===== config.mk =====
export PLATFORM = ihp-sg13g2
export DESIGN_NAME = branch_resolve_bht_flat
export DESIGN_NICKNAME = d
export VERILOG_FILES = /design/src/rtl/branch_resolve_bht_if.sv /design/src/rtl/branch_resolve_bht.sv /design/src/flat_wrapper.sv
export SDC_FILE = /design/constraint.sdc
export NUM_CORES = 1
export LEC_CHECK = 0
export BUFFER_PORTS_ARGS = -buffer_cell sg13g2_buf_4
export CAP_MARGIN = 15
export CORE_UTILIZATION = 40
export CTS_CLUSTER_SIZE = 8
export DETAILED_ROUTE_END_ITERATION = 8
export PLACE_DENSITY = 0.56
export SLEW_MARGIN = 20
export SYNTH_ARGS = -nofsm -noshare
export SYNTH_HDL_FRONTEND = slang
export SYNTH_SLANG_ARGS = --single-unit

===== constraint.sdc =====
create_clock -name i_clk -period 3.15 [get_ports i_clk]
set_input_delay 0.4725 -clock i_clk [delete_from_list [all_inputs] [get_ports i_clk]]
set_output_delay 0.4725 -clock i_clk [all_outputs]
set_load 0.02 [all_outputs]

===== src/rtl/branch_resolve_bht_if.sv =====
// Branch resolution / BHT bus bundle: IF-side lookup, EX-side resolve
// request, registered redirect/status and the optional statistics counters.
interface branch_resolve_bht_if #(
   parameter int XLEN = 32
);
   logic [XLEN-1:0] i_if_pc;
   logic            o_if_pred_taken;
   logic            i_ex_valid;
   logic [XLEN-1:0] i_ex_pc;
   logic [XLEN-1:0] i_ex_rs1;
   logic [XLEN-1:0] i_ex_rs2;
   logic [XLEN-1:0] i_ex_imm;
   logic [2:0]      i_ex_funct3;
   logic            i_ex_branch;
   logic            i_ex_jal;
   logic            i_ex_jalr;
   logic            i_ex_pred_taken;
   logic [XLEN-1:0] i_ex_pred_target;
   logic            i_flush;
   logic            o_redirect;
   logic [XLEN-1:0] o_redirect_pc;
   logic            o_taken;
   logic            o_br_illegal;
   logic [31:0]     o_stat_branches;
   logic [31:0]     o_stat_mispred;

   modport master (
      output i_if_pc, i_ex_valid, i_ex_pc, i_ex_rs1, i_ex_rs2, i_ex_imm,
             i_ex_funct3, i_ex_branch, i_ex_jal, i_ex_jalr, i_ex_pred_taken,
             i_ex_pred_target, i_flush,
      input  o_if_pred_taken, o_redirect, o_redirect_pc, o_taken,
             o_br_illegal, o_stat_branches, o_stat_mispred
   );

   modport slave (
      input  i_if_pc, i_ex_valid, i_ex_pc, i_ex_rs1, i_ex_rs2, i_ex_imm,
             i_ex_funct3, i_ex_branch, i_ex_jal, i_ex_jalr, i_ex_pred_taken,
             i_ex_pred_target, i_flush,
      output o_if_pred_taken, o_redirect, o_redirect_pc, o_taken,
             o_br_illegal, o_stat_branches, o_stat_mispred
   );
endinterface


===== src/rtl/branch_resolve_bht.sv =====
// Branch resolution unit with a bimodal branch history table.
// EX side resolves BEQ/BNE/BLT/BGE/BLTU/BGEU/JAL/JALR and raises a registered
// redirect on mispredict; IF side reads a 2-bit counter MSB combinationally.
// Optional macro BRANCH_STATS_EN adds saturating resolve/mispredict counters;
// without it the statistics outputs are tied to zero.
module branch_resolve_bht #(
   parameter int XLEN        = 32,
   parameter int BHT_ENTRIES = 64
) (
   input logic                i_clk,
   input logic                i_rst,
   branch_resolve_bht_if.slave bus
);
   localparam int IDX_W = $clog2(BHT_ENTRIES);

   logic [1:0]       bht [BHT_ENTRIES];
   logic [IDX_W-1:0] if_idx;
   logic [IDX_W-1:0] ex_idx;

   logic            is_jal, is_jalr, is_br, res;
   logic [XLEN:0]   diff;
   logic            eq, lt, ltu, ovf;
   logic            cond, bad_f3, taken, illegal, mispredict, train;
   logic [XLEN-1:0] br_target, jalr_sum, target, fallthrough;
   logic [1:0]      ctr, ctr_next;

   assign if_idx = bus.i_if_pc[IDX_W+1:2];
   assign ex_idx = bus.i_ex_pc[IDX_W+1:2];

   // No bypass: a same-cycle update to this index shows up next cycle.
   assign bus.o_if_pred_taken = bht[if_idx][1];

   // Type priority when several bits are set: jal > jalr > branch.
   assign is_jal  = bus.i_ex_jal;
   assign is_jalr = ~bus.i_ex_jal & bus.i_ex_jalr;
   assign is_br   = ~bus.i_ex_jal & ~bus.i_ex_jalr & bus.i_ex_branch;
   assign res     = bus.i_ex_valid & ~bus.i_flush & (is_jal | is_jalr | is_br);

   // One XLEN+1 subtract feeds all compares: borrow for unsigned,
   // sign xor overflow for signed.
   assign diff = {1'b0, bus.i_ex_rs1} - {1'b0, bus.i_ex_rs2};
   assign eq   = (bus.i_ex_rs1 == bus.i_ex_rs2);
   assign ltu  = diff[XLEN];
   assign ovf  = (bus.i_ex_rs1[XLEN-1] ^ bus.i_ex_rs2[XLEN-1]) &
                 (diff[XLEN-1] ^ bus.i_ex_rs1[XLEN-1]);
   assign lt   = diff[XLEN-1] ^ ovf;

   // Branch condition decode; 010/011 are not branch encodings.
   always_comb begin
      cond   = 1'b0;
      bad_f3 = 1'b0;
      case (bus.i_ex_funct3)
         3'b000: cond = eq;
         3'b001: cond = ~eq;
         3'b010: bad_f3 = 1'b1;
         3'b011: bad_f3 = 1'b1;
         3'b100: cond = lt;
         3'b101: cond = ~lt;
         3'b110: cond = ltu;
         3'b111: cond = ~ltu;
      endcase
   end

   assign br_target   = bus.i_ex_pc + bus.i_ex_imm;
   assign jalr_sum    = bus.i_ex_rs1 + bus.i_ex_imm;
   assign target      = is_jalr ? (jalr_sum & ~XLEN'(1)) : br_target;
   assign fallthrough = bus.i_ex_pc + XLEN'(4);
   assign taken       = is_br ? cond : 1'b1;
   assign illegal     = is_br & bad_f3;
   assign mispredict  = res & ((taken != bus.i_ex_pred_taken) |
                               (taken & (bus.i_ex_pred_target != target)));
   assign train       = res & is_br & ~bad_f3;

   // Saturating 2-bit counter step for the EX instruction's entry.
   always_comb begin
      ctr      = bht[ex_idx];
      ctr_next = ctr;
      if (taken) begin
         if (ctr != 2'b11) ctr_next = ctr + 2'd1;
      end else begin
         if (ctr != 2'b00) ctr_next = ctr - 2'd1;
      end
   end

   // Counter table: reset to weakly not-taken, trained by legal branches only.
   always_ff @(posedge i_clk) begin
      if (i_rst) begin
         for (int i = 0; i < BHT_ENTRIES; i++) bht[i] <= 2'b01;
      end else if (train) begin
         bht[ex_idx] <= ctr_next;
      end
   end

   // Registered resolve results; redirect pulses, the rest hold between resolves.
   always_ff @(posedge i_clk) begin
      if (i_rst) begin
         bus.o_redirect    <= 1'b0;
         bus.o_redirect_pc <= '0;
         bus.o_taken       <= 1'b0;
         bus.o_br_illegal  <= 1'b0;
      end else begin
         bus.o_redirect <= mispredict;
         if (res) begin
            bus.o_redirect_pc <= taken ? target : fallthrough;
            bus.o_taken       <= taken;
            bus.o_br_illegal  <= illegal;
         end
      end
   end

`ifdef BRANCH_STATS_EN
   // Saturating resolve / mispredict counters.
   always_ff @(posedge i_clk) begin
      if (i_rst) begin
         bus.o_stat_branches <= '0;
         bus.o_stat_mispred  <= '0;
      end else begin
         if (res && (bus.o_stat_branches != 32'hFFFF_FFFF))
            bus.o_stat_branches <= bus.o_stat_branches + 32'd1;
         if (mispredict && (bus.o_stat_mispred != 32'hFFFF_FFFF))
            bus.o_stat_mispred <= bus.o_stat_mispred + 32'd1;
      end
   end
`else
   assign bus.o_stat_branches = '0;
   assign bus.o_stat_mispred  = '0;
`endif

   logic unused_bits;
   assign unused_bits = ^{bus.i_if_pc[XLEN-1:IDX_W+2], bus.i_if_pc[1:0],
                          bus.i_ex_pc[XLEN-1:IDX_W+2], bus.i_ex_pc[1:0],
                          diff[XLEN-2:0]};
endmodule


===== src/flat_wrapper.sv =====
// flat-port wrapper written by rule: the top's interface ports become plain ports
module branch_resolve_bht_flat 
#(
   parameter int XLEN        = 32,
   parameter int BHT_ENTRIES = 64
)
  (i_clk, i_rst, bus_i_if_pc, bus_i_ex_valid, bus_i_ex_pc, bus_i_ex_rs1, bus_i_ex_rs2, bus_i_ex_imm, bus_i_ex_funct3, bus_i_ex_branch, bus_i_ex_jal, bus_i_ex_jalr, bus_i_ex_pred_taken, bus_i_ex_pred_target, bus_i_flush, bus_o_if_pred_taken, bus_o_redirect, bus_o_redirect_pc, bus_o_taken, bus_o_br_illegal, bus_o_stat_branches, bus_o_stat_mispred);
  branch_resolve_bht_if #(.XLEN(XLEN)) bus_i ();
  input logic i_clk;
  input logic i_rst;
  input wire logic [$bits(bus_i.i_if_pc)-1:0] bus_i_if_pc;
  input wire logic [$bits(bus_i.i_ex_valid)-1:0] bus_i_ex_valid;
  input wire logic [$bits(bus_i.i_ex_pc)-1:0] bus_i_ex_pc;
  input wire logic [$bits(bus_i.i_ex_rs1)-1:0] bus_i_ex_rs1;
  input wire logic [$bits(bus_i.i_ex_rs2)-1:0] bus_i_ex_rs2;
  input wire logic [$bits(bus_i.i_ex_imm)-1:0] bus_i_ex_imm;
  input wire logic [$bits(bus_i.i_ex_funct3)-1:0] bus_i_ex_funct3;
  input wire logic [$bits(bus_i.i_ex_branch)-1:0] bus_i_ex_branch;
  input wire logic [$bits(bus_i.i_ex_jal)-1:0] bus_i_ex_jal;
  input wire logic [$bits(bus_i.i_ex_jalr)-1:0] bus_i_ex_jalr;
  input wire logic [$bits(bus_i.i_ex_pred_taken)-1:0] bus_i_ex_pred_taken;
  input wire logic [$bits(bus_i.i_ex_pred_target)-1:0] bus_i_ex_pred_target;
  input wire logic [$bits(bus_i.i_flush)-1:0] bus_i_flush;
  output wire logic [$bits(bus_i.o_if_pred_taken)-1:0] bus_o_if_pred_taken;
  output wire logic [$bits(bus_i.o_redirect)-1:0] bus_o_redirect;
  output wire logic [$bits(bus_i.o_redirect_pc)-1:0] bus_o_redirect_pc;
  output wire logic [$bits(bus_i.o_taken)-1:0] bus_o_taken;
  output wire logic [$bits(bus_i.o_br_illegal)-1:0] bus_o_br_illegal;
  output wire logic [$bits(bus_i.o_stat_branches)-1:0] bus_o_stat_branches;
  output wire logic [$bits(bus_i.o_stat_mispred)-1:0] bus_o_stat_mispred;
  assign bus_i.i_if_pc = bus_i_if_pc;
  assign bus_i.i_ex_valid = bus_i_ex_valid;
  assign bus_i.i_ex_pc = bus_i_ex_pc;
  assign bus_i.i_ex_rs1 = bus_i_ex_rs1;
  assign bus_i.i_ex_rs2 = bus_i_ex_rs2;
  assign bus_i.i_ex_imm = bus_i_ex_imm;
  assign bus_i.i_ex_funct3 = bus_i_ex_funct3;
  assign bus_i.i_ex_branch = bus_i_ex_branch;
  assign bus_i.i_ex_jal = bus_i_ex_jal;
  assign bus_i.i_ex_jalr = bus_i_ex_jalr;
  assign bus_i.i_ex_pred_taken = bus_i_ex_pred_taken;
  assign bus_i.i_ex_pred_target = bus_i_ex_pred_target;
  assign bus_i.i_flush = bus_i_flush;
  assign bus_o_if_pred_taken = bus_i.o_if_pred_taken;
  assign bus_o_redirect = bus_i.o_redirect;
  assign bus_o_redirect_pc = bus_i.o_redirect_pc;
  assign bus_o_taken = bus_i.o_taken;
  assign bus_o_br_illegal = bus_i.o_br_illegal;
  assign bus_o_stat_branches = bus_i.o_stat_branches;
  assign bus_o_stat_mispred = bus_i.o_stat_mispred;
  branch_resolve_bht #(.XLEN(XLEN), .BHT_ENTRIES(BHT_ENTRIES)) u_core (.i_clk(i_clk), .i_rst(i_rst), .bus(bus_i));
endmodule

==> results of run 1 <==
[sequential cells by signal, summed over array words and instances (netlist names)]
name and cells:
u_core.bus.o_br_illegal 1, u_core.bus.o_taken 1, u_core.bus.o_redirect 1, u_core.bus.o_redirect_pc 32, u_core.bht 128
[layout by cell type (no fill, tap or decap), types with 36 or more instances in the layout]
| cell | count |
|---|---|
| dfrbpq_1 | 163 |
| buf_4 | 235 |
| nand2b_1 | 114 |
| a21o_1 | 39 |
| buf_2 | 57 |
| and2_1 | 55 |
| xor2_1 | 69 |
| nand3b_1 | 44 |
| buf_16 | 53 |
| nand3_1 | 80 |
| tiehi | 163 |
| nor4_1 | 41 |
| buf_1 | 423 |
| o21ai_1 | 239 |
| or2_1 | 36 |
| nand4_1 | 39 |
| nand2_1 | 200 |
| a21oi_1 | 170 |
| xnor2_1 | 112 |
| nor2_1 | 235 |
| a22oi_1 | 67 |
| inv_1 | 73 |
| nor3_1 | 127 |
| tielo | 64 |
| a221oi_1 | 47 |
| nor2b_1 | 50 |
| mux4_1 | 38 |
[cells in the mapped netlist]
master | n | area share (%)
a22oi_1 | 67 | 2.3
nand4_1 | 39 | 1.3
nand3_1 | 80 | 2.3
or2_1 | 36 | 1.0
mux2_1 | 27 | 1.5
a221oi_1 | 47 | 2.1
xor2_1 | 69 | 3.1
buf_8 | 23 | 1.7
nor4_1 | 45 | 1.5
nor2_2 | 6 | 0.20
tiehi | 1 | 0.023
nor2b_1 | 50 | 1.4
nand2_1 | 200 | 4.5
nand2_2 | 1 | 0.034
and2_1 | 55 | 1.6
buf_16 | 1 | 0.14
xnor2_1 | 112 | 5.1
buf_4 | 33 | 1.5
inv_2 | 1 | 0.023
nand3b_1 | 44 | 1.7
a21oi_2 | 3 | 0.14
buf_1 | 242 | 5.5
and4_1 | 20 | 0.90
or3_1 | 16 | 0.63
o21ai_1 | 239 | 6.7
mux4_1 | 38 | 4.5
tielo | 1 | 0.023
a21oi_1 | 170 | 4.8
inv_1 | 70 | 1.2
nor3_2 | 3 | 0.15
or4_1 | 12 | 0.54
nor2_1 | 236 | 5.3
nor4_2 | 8 | 0.54
a21o_1 | 39 | 1.5
dfrbpq_1 | 163 | 25
buf_2 | 72 | 2.0
nor3_1 | 127 | 3.6
nand2b_1 | 114 | 3.2
and3_1 | 22 | 0.87
[worst max-delay path by stage]
| stage | start | to | slack (ns) | cells past startpoint |
|---|---|---|---|---|
| finish | bus_i_ex_rs1[0] | u_core.bus.o_redirect$_SDFF_PP0_ | 0.09 | 21 |
| floorplan | bus_i_ex_pc[5] | u_core.bus.o_redirect_pc[31]$_SDFFE_PP0P_ | 0.37 | 22 |
| global placement | bus_i_ex_rs1[0] | u_core.bus.o_redirect$_SDFF_PP0_ | -0.24 | 20 |
| CTS | bus_i_ex_rs1[0] | u_core.bus.o_redirect$_SDFF_PP0_ | 0.05 | 20 |
| global route | bus_i_ex_rs1[0] | u_core.bus.o_redirect$_SDFF_PP0_ | -0.06 | 22 |
| detailed placement | bus_i_ex_rs1[0] | u_core.bus.o_redirect$_SDFF_PP0_ | -0.27 | 20 |
[critical path, stage by stage]
cell and delay (ns):
buf_4 0.06, buf_8 0.07, a22oi_1 0.12, or3_1 0.16, a221oi_1 0.14, buf_8 0.13
nor4_2 0.20, buf_2 0.14, or4_1 0.14, a221oi_1 0.09, or3_1 0.24, o21ai_1 0.15
buf_1 0.11, or3_1 0.08, o21ai_1 0.05, a221oi_1 0.16, and4_1 0.23, nand4_1 0.18
buf_2 0.12, nor4_2 0.10, a21oi_1 0.08
[cells by family after synthesis]
| group | count (synthesis) | synth area share [%] |
|---|---|---|
| compound gates | 565 | 17.6 |
| simple gates | 1114 | 31.3 |
| flops | 163 | 24.8 |
| xor+xnor | 181 | 8.17 |
| other cells | 2 | 0.0451 |
| buf+inv | 442 | 12.0 |
| mux | 65 | 6.02 |
[power by group]
group / total [mW] / internal, mW / switching, mW
Combinational: 1.83 / 0.828 / 1.00
Clock: 3.14 / 2.26 / 0.886
Sequential: 2.74 / 2.73 / 0.0142
Total: 7.72 / 5.81 / 1.90
[through the flow]
step                      std cells  setup WS (ns)  hold WS, ns  power [mW]
final                          3179         0.0913        0.297        7.72
after global routing           3179        -0.0586        0.326        8.00
after CTS                      3176         0.0500        0.306        7.71
after detailed placement       3124         -0.271        0.299        4.56
after global placement         3124         -0.243        0.296        4.54
after floorplan                2757          0.367        0.284        3.90
[layout make-up]
cell class / count / area, um2 / share of cell area (%)
clock buffers: 49 / 2220 / 5.51
inverters: 71 / 388 / 0.963
multi-input cells: 1925 / 20300 / 50.5
tie cells: 227 / 1650 / 4.09
clock inverters: 3 / 16.3 / 0.0405
flip-flops and latches: 163 / 7990 / 19.8
repair buffers: 741 / 7700 / 19.1
[layer usage]
metal   vias up  track usage, %  routed length [um]
Metal4        6           0.201                4430
Metal5        -               0                  31
Metal3      684            17.5               39100
Metal2     9082            29.8               48400
Metal1     9916               -                   -
[what timing repair did]
| item | 4_1_cts | 5_1_grt |
|---|---|---|
| endpoints found under the setup margin | 0 | 4 |
| setup buffers | 0 | 3 |
| hold endpoints to repair | 0 | 0 |
| resized for setup | 0 | 9 |
==> flow_metrics.py, run 1 <==
metrics = {
    "outcome": {
        "outcome": "finished with violations",
        "failed_checks": "max-fanout violations",
    },
    "synthesis": {
        "netlist_instances": 2532,
        "syn-cell-area_mm2": 0.0322,
        "ys_seq_area_share_pct": 24.8,
        "syn_area_per_cell_um2": 12.7,
        "synth_seq_cells": 163,
        "yosys.cell_types.count": 39,
        "ys_warn_count": 1,
    },
    "placement": {
        "gp_congestion": 0.528,
        "portBuffers": 212,
        "placed_area_mm2": 0.0380,
        "dp_hpwl_um": 77800,
    },
    "detailed_routing": {
        "drt-vias-per-instance": 6.19,
        "route.detailed.drc": 0,
        "drtPass1Iterations": 5,
        "ant_nets": 0,
        "vias": 19688,
        "drtIter0Drc": 1398,
        "wirelength_um": 92000,
        "wire_per_inst_um": 28.9,
    },
    "sta": {
        "setup_viol": 0,
        "fanout_violations": 1,
        "drv_slew": 0,
        "maxSlewHeadroom_pct": 76.9,
        "post-route-min-period_ns": 3.06,
        "fin_crit_sh_pct": 97.1,
        "skew_ns": 0.0152,
        "rsz0062_at_grt": "yes",
        "tightest_slew_ns": 0.578,
        "fmax_mhz": 327,
        "hold_violations": 0,
        "fin_tns_setup_ns": 0,
    },
    "critical_path": {
        "r2r_cells": 13,
        "crit_arrival_ns": 3.22,
        "timing.rr.start": "u_core.bht[3][0]$_SDFFCE_PN1P_",
        "cp-start-kind": "input port",
        "required_ns": 3.31,
        "path_class": "in -> reg",
        "reg2reg_slack_ns": 1.38,
        "worst_setup_path_end_kind": "flop",
        "worstPathMaxFanout": 6,
        "r2r-end": "u_core.bht[40][1]$_SDFFCE_PN0P_",
    },
    "clock_tree": {
        "cts_buffer_depth": 3,
        "cts_made_buffers": 49,
        "hold_buffers": 0,
        "htreeDepth": 5,
        "cts.sinks": 163,
        "clock_latency_ns": 0.30,
        "tritoncts": "built",
        "root_buffer": "buf_16",
        "clk_pin_slew_ns": 0.02,
    },
    "layout": {
        "antenna_cells": 0,
        "final_net_count": 3381,
        "area_growth_pct": 25.3,
        "fill_cells": 4786,
        "layout-drive-gt1-share_pct": 12.4,
        "fin_util_pct": 50.9,
        "fin_area_mm2": 0.0403,
    },
    "die": {
        "fp-row-count": 74,
        "tap_cells": 0,
        "start_util_pct": 40.6,
        "dieWidth_um": 319,
        "core_mm2": 0.0792,
        "fp.dieH_um": 319,
        "dieArea_mm2": 0.101,
        "io_pins": 303,
    },
    "min_path": {
        "worstHoldStart": "u_core.bus.o_redirect_pc[1]$_SDFFE_PP0P_",
        "holdPathEnd": "u_core.bus.o_redirect_pc[1]$_SDFFE_PP0P_",
        "holdCritPathClass": "reg -> reg",
        "worstHoldPathCells": 2,
    },
    "global_routing": {
        "grt_start_max_net_pins": 17,
        "grt_pass1_vias": 19051,
        "overflow": 0,
        "grt_usage_pct": 11.6,
        "grt_first_pass_wirelength_um": 137000,
        "antenna_found_initial": 0,
    },
    "power_and_ir_drop": {
        "power_per_cell_area_mw_per_mm2": 191,
        "leakagePower_nw": 2650,
        "ir_drop_v": 0.00706,
    },
    "run": {
        "cap_violations": 0,
    },
}
Power figures use the tool's default switching activity.
==> run 2: changes to the inputs <==
Settings changed: ABC_AREA set to 1, PLACE_DENSITY 0.56 to 0.57.
==> run 2 against run 1 <==
Against the previous run:
- the run ends with max-fanout violations, negative setup slack unresolved
- worst hold slack worse by 0.043 ns
- final cell count is 2.0% lower
- design area is 14% lower
- die area is 18% lower
- utilization is 3.8 points higher
- critical path type unchanged
- first-iteration DRC count is 30% lower
==> flow_metrics.py, run 2 <==
metrics = {
    "outcome": {
        "failed_checks": "max-fanout violations, negative setup slack",
        "outcome": "finished with violations",
    },
    "placement": {
        "dp_hpwl_um": 62800,
        "placed_area_mm2": 0.0323,
        "gp_congestion": 0.487,
        "pre_cts_slack_ns": -0.824,
        "portBuffers": 212,
    },
    "die": {
        "io_pins": 303,
        "dieArea_mm2": 0.0829,
        "fp.dieH_um": 288,
        "dieWidth_um": 288,
        "fp-row-count": 66,
        "start_util_pct": 40.6,
        "core_mm2": 0.0630,
        "tap_cells": 0,
    },
    "detailed_routing": {
        "vias": 16715,
        "route.detailed.drc": 0,
        "drtPass1Iterations": 5,
        "wire_per_inst_um": 24.3,
        "drtIter0Drc": 975,
        "wirelength_um": 75600,
        "ant_nets": 0,
        "drt-vias-per-instance": 5.36,
    },
    "synthesis": {
        "ys_seq_area_share_pct": 31.2,
        "synthTopCellsByCount": "500 x nand2_1, 417 x inv_1, 237 x nor2_1, 163 x dfrbpq_1, 161 x a22oi_1",
        "synth_top_area_cell": "dfrbpq_1",
        "ys_top_cells_by_area": "dfrbpq_1 31%, nand2_1 14%, inv_1 8.9%",
        "syn_area_per_cell_um2": 11.1,
        "yosysMostFrequentCell": "nand2_1",
        "syn-cell-area_mm2": 0.0256,
        "synth_ff_type": "dfrbpq_1",
        "yosysTopAreaCellShare_pct": 31.2,
        "synth_seq_cells": 163,
        "netlist_instances": 2313,
        "ys_warn_count": 1,
        "yosys.cell_types.count": 35,
    },
    "sta": {
        "layout_setup_ws_ns": -0.332,
        "post-route-min-period_ns": 3.48,
        "tightest_slew_ns": 0.512,
        "fanout_violations": 1,
        "fmax_mhz": 287,
        "maxSlewHeadroom_pct": 79.6,
        "drv_slew": 0,
        "hold_violations": 0,
        "fin_crit_sh_pct": 111,
        "rsz0062_at_grt": "yes",
        "setup_viol": 5,
        "fin_tns_setup_ns": -0.915,
        "skew_ns": 0.0267,
    },
    "layout": {
        "multi_input_area_mm2": 0.0141,
        "largest_reg_flops": 128,
        "largest_register": "u_core.bht",
        "layout.area.seq_mm2": 0.00799,
        "final_cell_mix": "479 x nand2_1, 424 x buf_1, 416 x inv_1, 230 x nor2_1, 216 x buf_4",
        "antenna_cells": 0,
        "area_growth_pct": 34.6,
        "fin_area_mm2": 0.0345,
        "final_net_count": 3319,
        "final_common_cell": "nand2_1",
        "top_regs": "u_core.bht: 128 flops, u_core.bus.o_redirect_pc: 32 flops",
        "layout-drive-gt1-share_pct": 14.2,
        "fill_cells": 3840,
    },
    "critical_path": {
        "path_class": "in -> reg",
        "max_stage_delay_ns": 0.14,
        "critPathSlowestCell": "nand3_1",
        "worstPathMaxFanout": 3,
        "cpMostUsedCell": "nand2_2",
        "worst_setup_path_end_kind": "flop",
        "crit_arrival_ns": 3.75,
        "required_ns": 3.42,
        "cp-start-kind": "input port",
    },
    "clock_tree": {
        "htreeDepth": 5,
        "cts_buffer_depth": 3,
        "cts.sinks": 163,
        "root_buffer": "buf_8",
        "clock_latency_ns": 0.40,
        "tritoncts": "built",
        "cts_made_buffers": 49,
        "clk_pin_slew_ns": 0.03,
    },
    "power_and_ir_drop": {
        "power_per_cell_area_mw_per_mm2": 181,
        "ir_drop_v": 0.00626,
        "total_power_mw": 6.23,
        "leakagePower_nw": 1940,
    },
    "global_routing": {
        "antenna_found_initial": 0,
        "grt_usage_pct": 11.7,
        "overflow": 0,
        "grt_start_max_net_pins": 17,
        "grt_first_pass_wirelength_um": 112000,
        "grt_pass1_vias": 16494,
    },
    "min_path": {
        "holdCritPathClass": "in -> reg",
    },
    "run": {
        "cap_violations": 0,
    },
}
==> run 2: cell types whose count changed in the layout (fill, tap and decap cells not counted), moves of 45 or more <==
cell	change
nand3_1	+67
o21ai_1	-120
nand2b_1	-79
inv_1	+343
nand2_1	+279
xnor2_1	-79
xor2_1	-61
a21oi_1	-60
a22oi_1	+94
and2_1	-45
nand2_2	+92
nor3_1	-105
==> run 2: worst max-delay path, delay by kind of cell <==
kind / cells / cell delay, ns
AOI/OAI and AO/OA: 1 / 0.09
buffers and inverters: 3 / 0.27
and+or+nand+nor: 38 / 2.94
==> run 2: kinds of logic after synthesis <==
kind of cell	share of synthesized area, %
AND/OR/NAND/NOR	35.0
buffers and inverters	14.3
AO/OA/AOI/OAI	16.5
flip-flops	31.2
XOR/XNOR	2.33
multiplexers	0.567
other	0.0567
==> run 2: final cells by class <==
class | instances | share of cell area (%)
timing repair buffer | 680 | 19.9
multi-input combinational | 1572 | 40.9
clock inverter | 3 | 0.0474
inverter | 423 | 6.76
clock buffer | 49 | 4.36
sequential | 163 | 23.2
tie | 227 | 4.78
==> run 2: report_power, final <==
part	total (mW)	internal [mW]	switching [mW]
Clock	2.26	1.51	0.743
Combinational	1.24	0.522	0.720
Sequential	2.74	2.72	0.0145
Total	6.23	4.75	1.48
==> run 2: per-layer routing <==
| layer | part of all wire (%) | global-route usage (%) | vias to the layer above | wire length (um) |
|---|---|---|---|---|
| Metal1 | - | - | 8797 | - |
| Metal2 | 52 | 28.8 | 7451 | 39100 |
| Metal3 | 44 | 18.7 | 463 | 33200 |
| Metal4 | 4.3 | 0.140 | 4 | 3280 |
| Metal5 | 0.0040 | 0 | - | 3 |
==> run 2: path summary, 6_finish.rpt <==
check,start,end,slack [ns],cells past startpoint
worst max-delay path,bus_i_ex_imm[0],u_core.bus.o_redirect$_SDFF_PP0_,-0.33,42
worst min-delay path,i_rst,u_core.bus.o_redirect_pc[30]$_SDFFE_PP0P_,0.25,2
worst max register to register,u_core.bht[55][0]$_SDFFCE_PN1P_,u_core.bht[23][1]$_SDFFCE_PN0P_,1.27,11
worst min register to register,u_core.bht[37][1]$_SDFFCE_PN0P_,u_core.bht[37][1]$_SDFFCE_PN0P_,0.29,2
==> run 2: repair_timing <==
item / in CTS / in global routing
endpoints found under the hold margin: 0 / 0
setup endpoints to repair: 5 / 8
hold buffers: 0 / 0
resized for setup: 28 / 30
setup buffers: 22 / 23
cloned: 0 / 0
pin swaps: 26 / 62
==> run 2: through the flow <==
| stage | util (%) | cells | hold slack (ns) |
|---|---|---|---|
| 2_1_floorplan | - | 2538 | 0.268 |
| 3_3_place_gp | 51.3 | 3023 | 0.283 |
| 3_5_place_dp | 51.3 | 3023 | 0.283 |
| 4_1_cts | 54.2 | 3096 | 0.225 |
| 5_1_grt | 54.7 | 3117 | 0.221 |
| 6_report | 54.7 | 3117 | 0.254 |
==> run 3: changes to the inputs <==
==> constraint.sdc (replaced) <==
create_clock -name i_clk -period 3.15 [get_ports i_clk]
set_input_delay 0.4725 -clock i_clk [delete_from_list [all_inputs] [get_ports i_clk]]
set_output_delay 0.4725 -clock i_clk [all_outputs]
set_load 0.005 [all_outputs]
==> run 3 against run 2 <==
Against the previous run:
- the flow still finishes with violations (max-fanout violations, negative setup slack)
- via count increased by 0.48%
- power decreased by 0.49%
- sequential power about the same
- first-iteration DRC count decreased by 7.7%
- worst hold slack improved by 0.044 ns
- largest cell class unchanged
- clock skew decreased by 0.017 ns
- clock power about the same
- combinational power decreased by 3%
- non-clock buffer count increased by 6
- design area unchanged
==> flow_metrics.py, run 3 (synthesis gave the netlist of run 2 again) <==
metrics = {
    "global_routing": {
        "grt_pass1_vias": 16582,
        "grt_first_pass_wirelength_um": 112000,
        "grtUsagemetal2_pct": 28.6,
        "grt_usage_pct": 11.6,
        "grt_util_metal4_pct": 0.244,
        "overflow": 0,
        "grt.metal3_usage_pct": 18.6,
        "grt_start_max_net_pins": 17,
        "grt_busiest_layer": "Metal2",
        "antenna_found_initial": 0,
    },
    "detailed_routing": {
        "route.detailed.drc": 0,
        "drt-vias-per-instance": 5.38,
        "ant_nets": 0,
        "wirelength_um": 75900,
        "wire_per_inst_um": 24.3,
        "drtPass1Iterations": 5,
        "vias": 16796,
        "drtIter0Drc": 900,
    },
    "die": {
        "fp.dieH_um": 288,
        "fp-row-count": 66,
        "core_mm2": 0.0630,
        "io_pins": 303,
        "tap_cells": 0,
        "start_util_pct": 40.6,
        "dieArea_mm2": 0.0829,
        "dieWidth_um": 288,
    },
    "critical_path": {
        "endpoint": "u_core.bus.o_redirect$_SDFF_PP0_",
        "path_class": "in -> reg",
        "r2r-end": "u_core.bht[63][1]$_SDFFCE_PN0P_",
        "max_stage_delay_ns": 0.19,
        "cp_num_buf_inv": 1,
        "crit_family": "simple AND/OR/NAND/NOR gates",
        "worstPathMaxFanout": 2,
        "timing.rr.start": "u_core.bht[56][0]$_SDFFCE_PN1P_",
        "r2r_cells": 12,
        "worst_setup_path_end_kind": "flop",
        "path_depth": 38,
        "cpMostUsedCell": "nand2_2",
        "required_ns": 3.41,
        "critPathLaunch": "bus_i_ex_pc[0]",
        "reg2reg_slack_ns": 1.33,
        "crit_arrival_ns": 3.71,
        "cp-start-kind": "input port",
        "critPathSlowestCell": "o21ai_1",
    },
    "clock_tree": {
        "root_buffer": "buf_8",
        "cts.sinks": 163,
        "clk_pin_slew_ns": 0.03,
        "clock_latency_ns": 0.38,
        "htreeDepth": 5,
        "cts_buffer_depth": 3,
        "cts_made_buffers": 49,
        "hold_buffers": 0,
        "tritoncts": "built",
    },
    "min_path": {
        "holdCritPathClass": "reg -> reg",
    },
    "layout": {
        "multi_input_area_mm2": 0.0141,
        "final_common_cell": "nand2_1",
        "fin_area_mm2": 0.0345,
        "final_net_count": 3325,
        "fill_cells": 3908,
        "area_growth_pct": 34.6,
        "antenna_cells": 0,
        "layout-drive-gt1-share_pct": 14.2,
        "layout.area.seq_mm2": 0.00799,
        "final_cell_mix": "485 x nand2_1, 425 x buf_1, 416 x inv_1, 234 x nor2_1, 216 x buf_4",
        "top_regs": "u_core.bht: 128 flops, u_core.bus.o_redirect_pc: 32 flops",
        "largest_register": "u_core.bht",
        "largest_reg_flops": 128,
    },
    "sta": {
        "fanout_violations": 1,
        "rsz0062_at_grt": "yes",
        "hold_violations": 0,
        "skew_ns": 0.00987,
        "post-route-min-period_ns": 3.44,
        "fin_tns_setup_ns": -0.948,
        "tightest_slew_ns": 0.502,
        "layout_setup_ws_ns": -0.293,
        "drv_slew": 0,
        "fin_crit_sh_pct": 109,
        "setup_viol": 5,
        "maxSlewHeadroom_pct": 80.0,
        "fmax_mhz": 290,
    },
    "power_and_ir_drop": {
        "power.internal_mw": 4.75,
        "ir_drop_v": 0.00636,
        "p_sw_share_pct": 23.4,
        "p_clk_share_pct": 36.5,
        "p_comb_share_pct": 19.4,
        "p_seq_share_pct": 44.1,
        "power_per_cell_area_mw_per_mm2": 180,
        "leakagePower_nw": 1930,
        "p_switching_mw": 1.45,
    },
    "placement": {
        "portBuffers": 212,
        "pre_cts_slack_ns": -0.738,
        "dp_hpwl_um": 62900,
        "gp_congestion": 0.485,
        "placed_area_mm2": 0.0323,
    },
    "outcome": {
        "failed_checks": "max-fanout violations, negative setup slack",
        "outcome": "finished with violations",
    },
    "run": {
        "cap_violations": 0,
    },
}
[run 3: worst min-delay path, delay by kind of cell (launching register included)]
| kind | cells | cell delay [ns] |
|---|---|---|
| buf+inv | 1 | 0.03 |
| flops | 1 | 0.18 |
| compound gates | 1 | 0.05 |
[run 3: final cells by class]
class                   instances  share of cell area, %
repair buffers                686                   20.0
inverters                     423                   6.76
tie cells                     227                   4.78
clock inverters                 3                 0.0474
clock buffers                  49                   4.36
multi-input cells            1572                   40.9
flip-flops and latches        163                   23.2
[run 3: power groups by stage]
| stage | Clock, mW | Combinational [mW] | Sequential, mW |
|---|---|---|---|
| 2_1_floorplan | 0 | 0.626 | 2.75 |
| 3_5_place_dp | 0 | 1.14 | 2.76 |
| 5_1_grt | 2.39 | 1.34 | 2.74 |
| 6_report | 2.27 | 1.20 | 2.73 |
| 3_3_place_gp | 0 | 1.13 | 2.76 |
| 4_1_cts | 2.29 | 1.17 | 2.73 |
[run 3: timing repair]
action,4_1_cts,5_1_grt
endpoints found under the setup margin,5,8
pin swaps,31,43
gates resized for setup,26,29
setup buffers,26,26
[run 3: metal layers]
metal,routed length (um),part of all wire (%),vias to the layer above
Metal5,152,0.20,-
Metal4,3300,4.3,10
Metal2,39400,52,7525
Metal3,33100,44,440
Metal1,-,-,8821
[run 3: metrics by stage]
stage | hold slack (ns) | utilization [%] | total power, mW | instances
after floorplan | 0.268 | - | 3.38 | 2538
after global placement | 0.284 | 51.3 | 3.89 | 3026
after detailed placement | 0.289 | 51.3 | 3.90 | 3026
after CTS | 0.290 | 54.3 | 6.19 | 3102
after global routing | 0.297 | 54.7 | 6.46 | 3123
final | 0.299 | 54.7 | 6.20 | 3123
[run 3: worst min path at each step]
stage / depth (start not counted) / to / slack, ns / startpoint
final: 2 / u_core.bht[51][0]$_SDFFCE_PN1P_ / 0.30 / u_core.bht[51][0]$_SDFFCE_PN1P_
after global placement: 2 / u_core.bht[62][1]$_SDFFCE_PN0P_ / 0.28 / u_core.bht[62][1]$_SDFFCE_PN0P_
after detailed placement: 2 / u_core.bht[37][1]$_SDFFCE_PN0P_ / 0.29 / u_core.bht[37][1]$_SDFFCE_PN0P_
after global routing: 3 / u_core.bus.o_br_illegal$_SDFFE_PP0P_ / 0.30 / bus_i_ex_funct3[1]
after floorplan: 2 / u_core.bht[62][1]$_SDFFCE_PN0P_ / 0.27 / u_core.bht[62][1]$_SDFFCE_PN0P_
after CTS: 3 / u_core.bus.o_br_illegal$_SDFFE_PP0P_ / 0.29 / bus_i_ex_funct3[1]
